--- config.mk ---
export PLATFORM = ihp-sg13g2
export DESIGN_NAME = full_adder_flat
export DESIGN_NICKNAME = d
export VERILOG_FILES = /design/src/rtl/full_adder_if.sv /design/src/rtl/full_adder.sv /design/src/flat_wrapper.sv
export SDC_FILE = /design/constraint.sdc
export NUM_CORES = 1
export LEC_CHECK = 0
export ABC_AREA = 0
export BUFFER_PORTS_ARGS = -buffer_cell sg13g2_buf_2
export CAP_MARGIN = 20
export CELL_PAD_IN_SITES_DETAIL_PLACEMENT = 1
export CELL_PAD_IN_SITES_GLOBAL_PLACEMENT = 2
export CORE_AREA = 20 20 83 86
export CTS_BUF_LIST = sg13g2_buf_2
export DETAILED_ROUTE_END_ITERATION = 16
export DIE_AREA = 0 0 103 106
export PLACE_DENSITY_LB_ADDON = 0.1
export SLEW_MARGIN = 20
export SYNTH_ARGS = -nofsm -noshare
export SYNTH_HDL_FRONTEND = slang
export SYNTH_SLANG_ARGS = --single-unit
--- constraint.sdc ---
create_clock -name clk -period 0.8 [get_ports clk]
set_clock_uncertainty 0.1 [all_clocks]
set_input_delay 0 -clock clk [delete_from_list [all_inputs] [get_ports clk]]
set_output_delay 0 -clock clk [all_outputs]
set_load 0.01 [all_outputs]
--- src/rtl/full_adder_if.sv ---
// rtl/full_adder_if.sv - operand/result bundle for the registered ripple-carry adder
// Optional ovf signal exists only when FULL_ADDER_OVF_EN is defined.
interface full_adder_if #(
  parameter int WIDTH = 1
);

  logic             in_valid;
  logic [WIDTH-1:0] a;
  logic [WIDTH-1:0] b;
  logic             cin;
  logic [WIDTH-1:0] sum;
  logic             cout;
  logic             out_valid;
`ifdef FULL_ADDER_OVF_EN
  logic             ovf;

  modport master (
    output in_valid, a, b, cin,
    input  sum, cout, out_valid, ovf
  );

  modport slave (
    input  in_valid, a, b, cin,
    output sum, cout, out_valid, ovf
  );
`else
  modport master (
    output in_valid, a, b, cin,
    input  sum, cout, out_valid
  );

  modport slave (
    input  in_valid, a, b, cin,
    output sum, cout, out_valid
  );
`endif

endinterface

--- src/rtl/full_adder.sv ---
// rtl/full_adder.sv - registered WIDTH-bit ripple-carry adder, {cout,sum} = a + b + cin
// Optional signed-overflow output is enabled by defining FULL_ADDER_OVF_EN.
// WIDTH is legal over 1..64; the interface instance must use the same WIDTH.
module full_adder #(
  parameter int WIDTH = 1
) (
  input  logic        clk,
  input  logic        rst,
  full_adder_if.slave bus
);

  // Ripple chain: w_c[i] is the carry into cell i, w_c[WIDTH] is the MSB carry-out.
  logic [WIDTH:0]   w_c;
  logic [WIDTH-1:0] w_s;

  assign w_c[0] = bus.cin;

  for (genvar gi = 0; gi < WIDTH; gi++) begin : g_cell
    assign w_s[gi]     = bus.a[gi] ^ bus.b[gi] ^ w_c[gi];
    assign w_c[gi + 1] = (bus.a[gi] & bus.b[gi]) |
                         (bus.a[gi] & w_c[gi])   |
                         (bus.b[gi] & w_c[gi]);
  end

  logic [WIDTH-1:0] r_sum;
  logic             r_cout;
  logic             r_out_valid;

  // Capture the chain result only on accepted inputs so idle (possibly X) operands never reach the outputs.
  always_ff @(posedge clk) begin
    if (rst) begin
      r_sum       <= '0;
      r_cout      <= 1'b0;
      r_out_valid <= 1'b0;
    end else begin
      r_out_valid <= bus.in_valid;
      if (bus.in_valid) begin
        r_sum  <= w_s;
        r_cout <= w_c[WIDTH];
      end
    end
  end

  assign bus.sum       = r_sum;
  assign bus.cout      = r_cout;
  assign bus.out_valid = r_out_valid;

`ifdef FULL_ADDER_OVF_EN
  // Signed overflow is carry-into-MSB xor carry-out-of-MSB; for WIDTH=1 the carry into the MSB is cin.
  logic w_ovf;
  logic r_ovf;

  assign w_ovf = w_c[WIDTH] ^ w_c[WIDTH-1];

  // Overflow flag is registered alongside sum and holds while idle.
  always_ff @(posedge clk) begin
    if (rst) begin
      r_ovf <= 1'b0;
    end else if (bus.in_valid) begin
      r_ovf <= w_ovf;
    end
  end

  assign bus.ovf = r_ovf;
`endif

endmodule

--- src/flat_wrapper.sv ---
// flat-port wrapper written by rule: the top's interface ports become plain ports
module full_adder_flat 
#(
  parameter int WIDTH = 1
)
  (clk, rst, bus_in_valid, bus_a, bus_b, bus_cin, bus_sum, bus_cout, bus_out_valid);
  full_adder_if #(.WIDTH(WIDTH)) bus_i ();
  input  logic clk;
  input  logic rst;
  input wire logic [$bits(bus_i.in_valid)-1:0] bus_in_valid;
  input wire logic [$bits(bus_i.a)-1:0] bus_a;
  input wire logic [$bits(bus_i.b)-1:0] bus_b;
  input wire logic [$bits(bus_i.cin)-1:0] bus_cin;
  output wire logic [$bits(bus_i.sum)-1:0] bus_sum;
  output wire logic [$bits(bus_i.cout)-1:0] bus_cout;
  output wire logic [$bits(bus_i.out_valid)-1:0] bus_out_valid;
  assign bus_i.in_valid = bus_in_valid;
  assign bus_i.a = bus_a;
  assign bus_i.b = bus_b;
  assign bus_i.cin = bus_cin;
  assign bus_sum = bus_i.sum;
  assign bus_cout = bus_i.cout;
  assign bus_out_valid = bus_i.out_valid;
  full_adder #(.WIDTH(WIDTH)) u_core (.clk(clk), .rst(rst), .bus(bus_i));
endmodule
==> results.ini, run 1 <==
[grt]
grt_max_degree=5
grtUsageTotal_pct=1.30
grt_pass1_wl_microns=1310
grt_overflow=0
antenna_found_initial=0
grt_pass1_vias=206

[layout]
drive_gt1_share_pct=31.6
seqCellArea_sq_um=147
antennaDiodeCount=0
syn_to_final_growth_pct=93.2
multi_input_area_sq_um=102
final_area_sq_um=519
fin_nets=45
fillers=297

[critical_path]
reg2reg_slack_ns=0.26
max_stage_delay_ns=0.36
cp.depth=4
worstPathCellList=dlygate4sd3_1 > buf_2 > or4_1 > nand3_1
timing_worst_setup_path_type=input port to register
path_delay_family=buffers and inverters
reg2reg_from=u_core.bus.sum$_SDFFE_PP0P_
worst_ep_required_time_ns=0.71
worstPathMaxFanout=4
rr_worst_depth=2
reg2reg_to=u_core.bus.sum$_SDFFE_PP0P_
cp.buffers_inverters=2
crit_path_end_kind=register
cp_slowest_cell=dlygate4sd3_1
start_kind=input port
cp.arrival_ns=0.69

[status]
run_status=completed

[placed_design]
port_buffers=8
place.gp.congestion=0.470
dp_slack_ns=0.194
placed_area_sq_um=356
hpwl_microns=628

[cts]
clock_sinks=3
clk_latency_ns=0.14
clockBufferDepth=2
clkSlewWorstSetupHoldPaths_ns=0.03
cts_tree=built
numCtsBuffers=3
cts_post_setup_buffers_inserted=0
h-tree-depth=1
cts-root-buf=buf_2

[synthesis]
yosysWarnings=1
syn_inst=16
syn_area_per_cell_sq_um=16.8
netlist_area_sq_um=269
synth_seq_area_share_pct=54.7
ys_seq_elements=3
yosysUniqueCellTypes=11

[sta]
slew_viol_final=0
tns_ns=0
fmax_mhz=1280
worst_pin_slew_ns=0.0947
period_share_pct=97.4
finalHoldViolCount=0
fin_ws_ns=0.0210
rsz0062_at_grt=false
max-slew-margin-rel_pct=96.2
drv_fanout=0
setup_viol=0
period_minus_slack_ns=0.779

[floorplan]
rows=16
die-area_sq_um=10900
die_w_microns=103
nWellTaps=0
start_util_pct=7.12
ios=9
die_h_microns=106
core_sq_um=3770

[route]
ant_nets=0
wirelength_microns=817
vias_per_cell=4.45
drc_errors=0
drtPass1Iterations=2
wl_per_cell_microns=21.5
initialDrtViolationCount=2
dr_total_vias=169

[min_path]
hold_start=bus_in_valid
hold_path_depth=4
whs_endpoint=u_core.bus.sum$_SDFFE_PP0P_
min_path_type=input port to register

[pwr]
power_leakage_nw=203
ir_drop_mv=1.16
p_per_area_nw_per_um2=787

[run]
cap_violations=0

cell type report:
cell class | instances | area share [%]
repair buffers | 16 | 39.2
clock buffers | 3 | 5.24
tie cells | 3 | 4.20
inverters | 2 | 2.45
flip-flops and latches | 3 | 28.3
multi-input cells | 10 | 19.6
clock inverters | 1 | 1.05
placed cells by master (no fill, tap or decap):
cell type,count
buf_2,11
nand4_1,1
or4_1,1
dlygate4sd3_1,8
inv_2,1
inv_1,2
o21ai_1,2
xnor2_1,1
nand3_1,2
a21oi_1,2
dfrbpq_1,3
nor2_1,1
tiehi,3
report_power, final:
part            total, W  switching, W  internal (W)
registers       0.000217    0.00000280      0.000214
logic          0.0000604     0.0000223     0.0000381
clock network   0.000131     0.0000536     0.0000769
total           0.000408     0.0000787      0.000329
flip-flops by register name, summed over array words and instances (netlist names):
| signal | cells |
|---|---|
| u_core.bus.cout | 1 |
| u_core.bus.out_valid | 1 |
| u_core.bus.sum | 1 |
what timing repair did:
action	4_1_cts	5_1_grt
hold endpoints to repair	2	0
setup endpoints to repair	0	1
hold buffers	8	0
gates resized for setup	0	0
stage by stage:
stage	util [%]	instances	power, W	hold WS [ns]
after global placement	9.42	26	0.000258	0.0394
after floorplan	-	18	0.000233	-0.0471
after CTS	13.8	38	0.000414	0.0343
final	13.8	38	0.000408	0.0347
after detailed placement	9.42	26	0.000257	0.0380
after global routing	13.8	38	0.000437	0.0570
synth_stat cells (all sizes together):
| cell type | count | area (sq um) |
|---|---|---|
| xnor2 | 1 | 14.5 |
| nand4 | 1 | 10.9 |
| dfrbpq | 3 | 147 |
| inv | 2 | 12.7 |
| o21ai | 2 | 18.1 |
| nand3 | 2 | 18.1 |
| nor2 | 1 | 7.26 |
| a21oi | 2 | 18.1 |
| or4 | 1 | 14.5 |
| tiehi | 1 | 7.26 |
tightest hold or removal path: cells and delay by family:
kind,cells,cell delay [ns]
buffers and inverters,2,0.10
AND/OR/NAND/NOR,2,0.12
metal layers:
metal,up-vias,routed length [microns],track usage (%)
Metal1,99,-,-
Metal3,0,429,2.63
Metal5,-,0,0
Metal4,0,0,0
Metal2,70,387,2.53
worst max path at each step:
stage / slack [ns] / from / end
after floorplan: 0.28 / u_core.bus.cout$_SDFFE_PP0P_ / u_core.bus.cout$_SDFFE_PP0P_
after global placement: 0.19 / bus_cin / u_core.bus.sum$_SDFFE_PP0P_
after detailed placement: 0.19 / bus_cin / u_core.bus.sum$_SDFFE_PP0P_
after CTS: 0.02 / bus_b / u_core.bus.sum$_SDFFE_PP0P_
after global routing: 0.0003 / bus_b / u_core.bus.sum$_SDFFE_PP0P_
final: 0.02 / bus_b / u_core.bus.sum$_SDFFE_PP0P_
cells by family after synthesis:
logic type	after synthesis	synth area share [%]
buffers and inverters	2	4.73
AOI/OAI and AO/OA	4	13.5
other	1	2.70
DFF	3	54.7
xor gates and xnor gates	1	5.41
and+or+nand+nor	5	18.9
Power figures use the tool's default switching activity.
==> inputs of run 2 (changes only) <==
==> constraint.sdc (replaced) <==
create_clock -name clk -period 0.8 [get_ports clk]
set_clock_uncertainty 0.1 [all_clocks]
set_input_delay 0.16 -clock clk [delete_from_list [all_inputs] [get_ports clk]]
set_output_delay 0.16 -clock clk [all_outputs]
set_load 0.01 [all_outputs]
==> run 2 against run 1 <==
Effect of this change: sequential share of layout area increased by 9.5 points; combinational power down 39%; routed wire length fell by 9.8%; highest routed layer unchanged; via count down 17%.
==> results.ini, run 2 (synthesis gave the netlist of run 1 again) <==
[cts]
clock_sinks=3  ; unchanged
cts-root-buf=buf_2
cts_post_setup_buffers_inserted=0  ; unchanged
cts_repair_resize_count=0  ; unchanged
numCtsBuffers=3  ; unchanged
clkSlewWorstSetupHoldPaths_ns=0.03  ; about the same
clockBufferDepth=2  ; unchanged
clk_latency_ns=0.13  ; about the same
cts_tree=built
h-tree-depth=1  ; unchanged
cts_hold_buf=0  ; -8

[critical_path]
cp_slowest_cell=dfrbpq_1
worst_ep_required_time_ns=0.54  ; -0.17 ns
crit_path_end_kind=output pin
max_stage_delay_ns=0.19  ; -0.17 ns
path_delay_family=flip-flops
timing_worst_setup_path_type=register to output pin
cp.buffers_inverters=1  ; -1
cp.arrival_ns=0.41  ; -0.28 ns
worstPathMaxFanout=2  ; -2
worstPathCellList=buf_2
start_kind=register

[floorplan]
rows=16  ; unchanged
die_w_microns=103  ; unchanged
ios=9  ; unchanged
core_sq_um=3770  ; unchanged
die_h_microns=106  ; unchanged
die-area_sq_um=10900  ; unchanged
start_util_pct=7.12  ; unchanged
nWellTaps=0  ; unchanged

[route]
metal3_length_microns=412  ; -4.0%
drc_errors=0  ; unchanged
wl_metal4_microns=0  ; unchanged
wirelength_microns=737  ; -9.8%
vias_per_cell=4.67  ; +4.9%
drtPass1Iterations=2  ; unchanged
ant_nets=0  ; unchanged
initialDrtViolationCount=14  ; +12
dr_total_vias=140  ; -17%
wl_per_cell_microns=24.6  ; +14%
drt-metal2-wl_microns=325  ; -16%

[sta]
hold_ws_ns=0.0506  ; +0.0159 ns
setup_viol=0  ; unchanged
worst_pin_slew_ns=0.0921  ; -0.00258 ns
drv_fanout=0  ; unchanged
rsz0062_at_grt=false
tns_ns=0  ; unchanged
period_share_pct=83.9  ; -14 points
max-slew-margin-rel_pct=96.3  ; +0.10 points
fmax_mhz=1490  ; +16%
finalHoldViolCount=0  ; unchanged
slew_viol_final=0  ; unchanged
period_minus_slack_ns=0.671  ; -0.108 ns

[pwr]
ir_drop_mv=1.31  ; +13%
seq_power_share_pct=56.8  ; +3.6 points
p_per_area_nw_per_um2=985  ; +25%
switchingPower_w=0.0000737  ; -6.3%
power.share.combinational_pct=9.6  ; -5.2 points
pwr-share-clk_pct=33.6  ; +1.6 points
swShare_pct=19.3  ; about the same
intPower_w=0.000309  ; -6.3%
power_leakage_nw=209  ; +2.9%

[layout]
final_area_sq_um=388  ; -25%
drive_gt1_share_pct=40.0  ; +8.4 points
finalNonFillerCells=30  ; -21%
antennaDiodeCount=0  ; unchanged
fin_nets=37  ; -18%
post-route-util_pct=10.3  ; -3.5 points
layout_common_cells=11 x buf_2, 3 x dfrbpq_1, 3 x tiehi
layout_commonest_cell=buf_2
syn_to_final_growth_pct=44.6

[min_path]
min_path_type=input port to register

[grt]
grt_overflow=0  ; unchanged
grtUsageTotal_pct=1.20  ; -0.096 points
grt_pass1_wl_microns=1170  ; -11%
grt_pass1_vias=161  ; -22%
grt_max_degree=5  ; unchanged
antenna_found_initial=0  ; unchanged

[placed_design]
port_buffers=8  ; unchanged
place.gp.congestion=0.470  ; unchanged
dp_cells=26  ; unchanged
placed_area_sq_um=356  ; unchanged

[run]
cap_violations=0  ; unchanged

[status]
run_status=completed

==> run 2: cell types whose count changed in the layout (fill, tap and decap cells not counted), sizes merged <==
| cell | delta |
|---|---|
| dlygate4sd3 | -8 |
==> run 2: area by class of cell <==
type	count	area (sq um)
flip-flops and latches	3	147
fillers	303	3390
clock buffers	3	27.2
multi-input cells	10	102
repair buffers	8	72.6
tie cells	3	21.8
clock inverters	1	5.44
inverters	2	12.7
==> run 2: metrics by stage <==
step	total power, W	setup WS [ns]
4_1_cts	0.000391	0.106
2_1_floorplan	0.000233	0.146
6_report	0.000383	0.129
5_1_grt	0.000411	0.0801
3_5_place_dp	0.000258	0.0259
3_3_place_gp	0.000258	0.0312
==> run 2: routing by layer <==
| metal | GRT usage (%) | part of all wire (%) | vias to the layer above |
|---|---|---|---|
| Metal1 | - | - | 82 |
| Metal4 | 0 | 0 | 0 |
| Metal2 | 2.25 | 44 | 58 |
| Metal3 | 2.50 | 56 | 0 |
| Metal5 | 0 | 0 | - |
==> run 2: power groups by stage <==
stage / clock [W] / combinational, W / sequential [W]
2_1_floorplan: 0 / 0.0000126 / 0.000221
3_3_place_gp: 0 / 0.0000389 / 0.000219
3_5_place_dp: 0 / 0.0000381 / 0.000219
4_1_cts: 0.000135 / 0.0000382 / 0.000218
5_1_grt: 0.000150 / 0.0000430 / 0.000218
6_report: 0.000128 / 0.0000368 / 0.000217
==> run 2: final timing paths <==
| kind | startpoint | endpoint | depth (start not counted) | slack [ns] |
|---|---|---|---|---|
| worst min-delay path | rst | u_core.bus.out_valid$_SDFF_PP0_ | 2 | 0.05 |
| worst max-delay path | u_core.bus.cout$_SDFFE_PP0P_ | bus_cout | 1 | 0.13 |
| worst max register to register | u_core.bus.sum$_SDFFE_PP0P_ | u_core.bus.sum$_SDFFE_PP0P_ | 2 | 0.27 |
| worst min register to register | u_core.bus.cout$_SDFFE_PP0P_ | u_core.bus.cout$_SDFFE_PP0P_ | 2 | 0.23 |
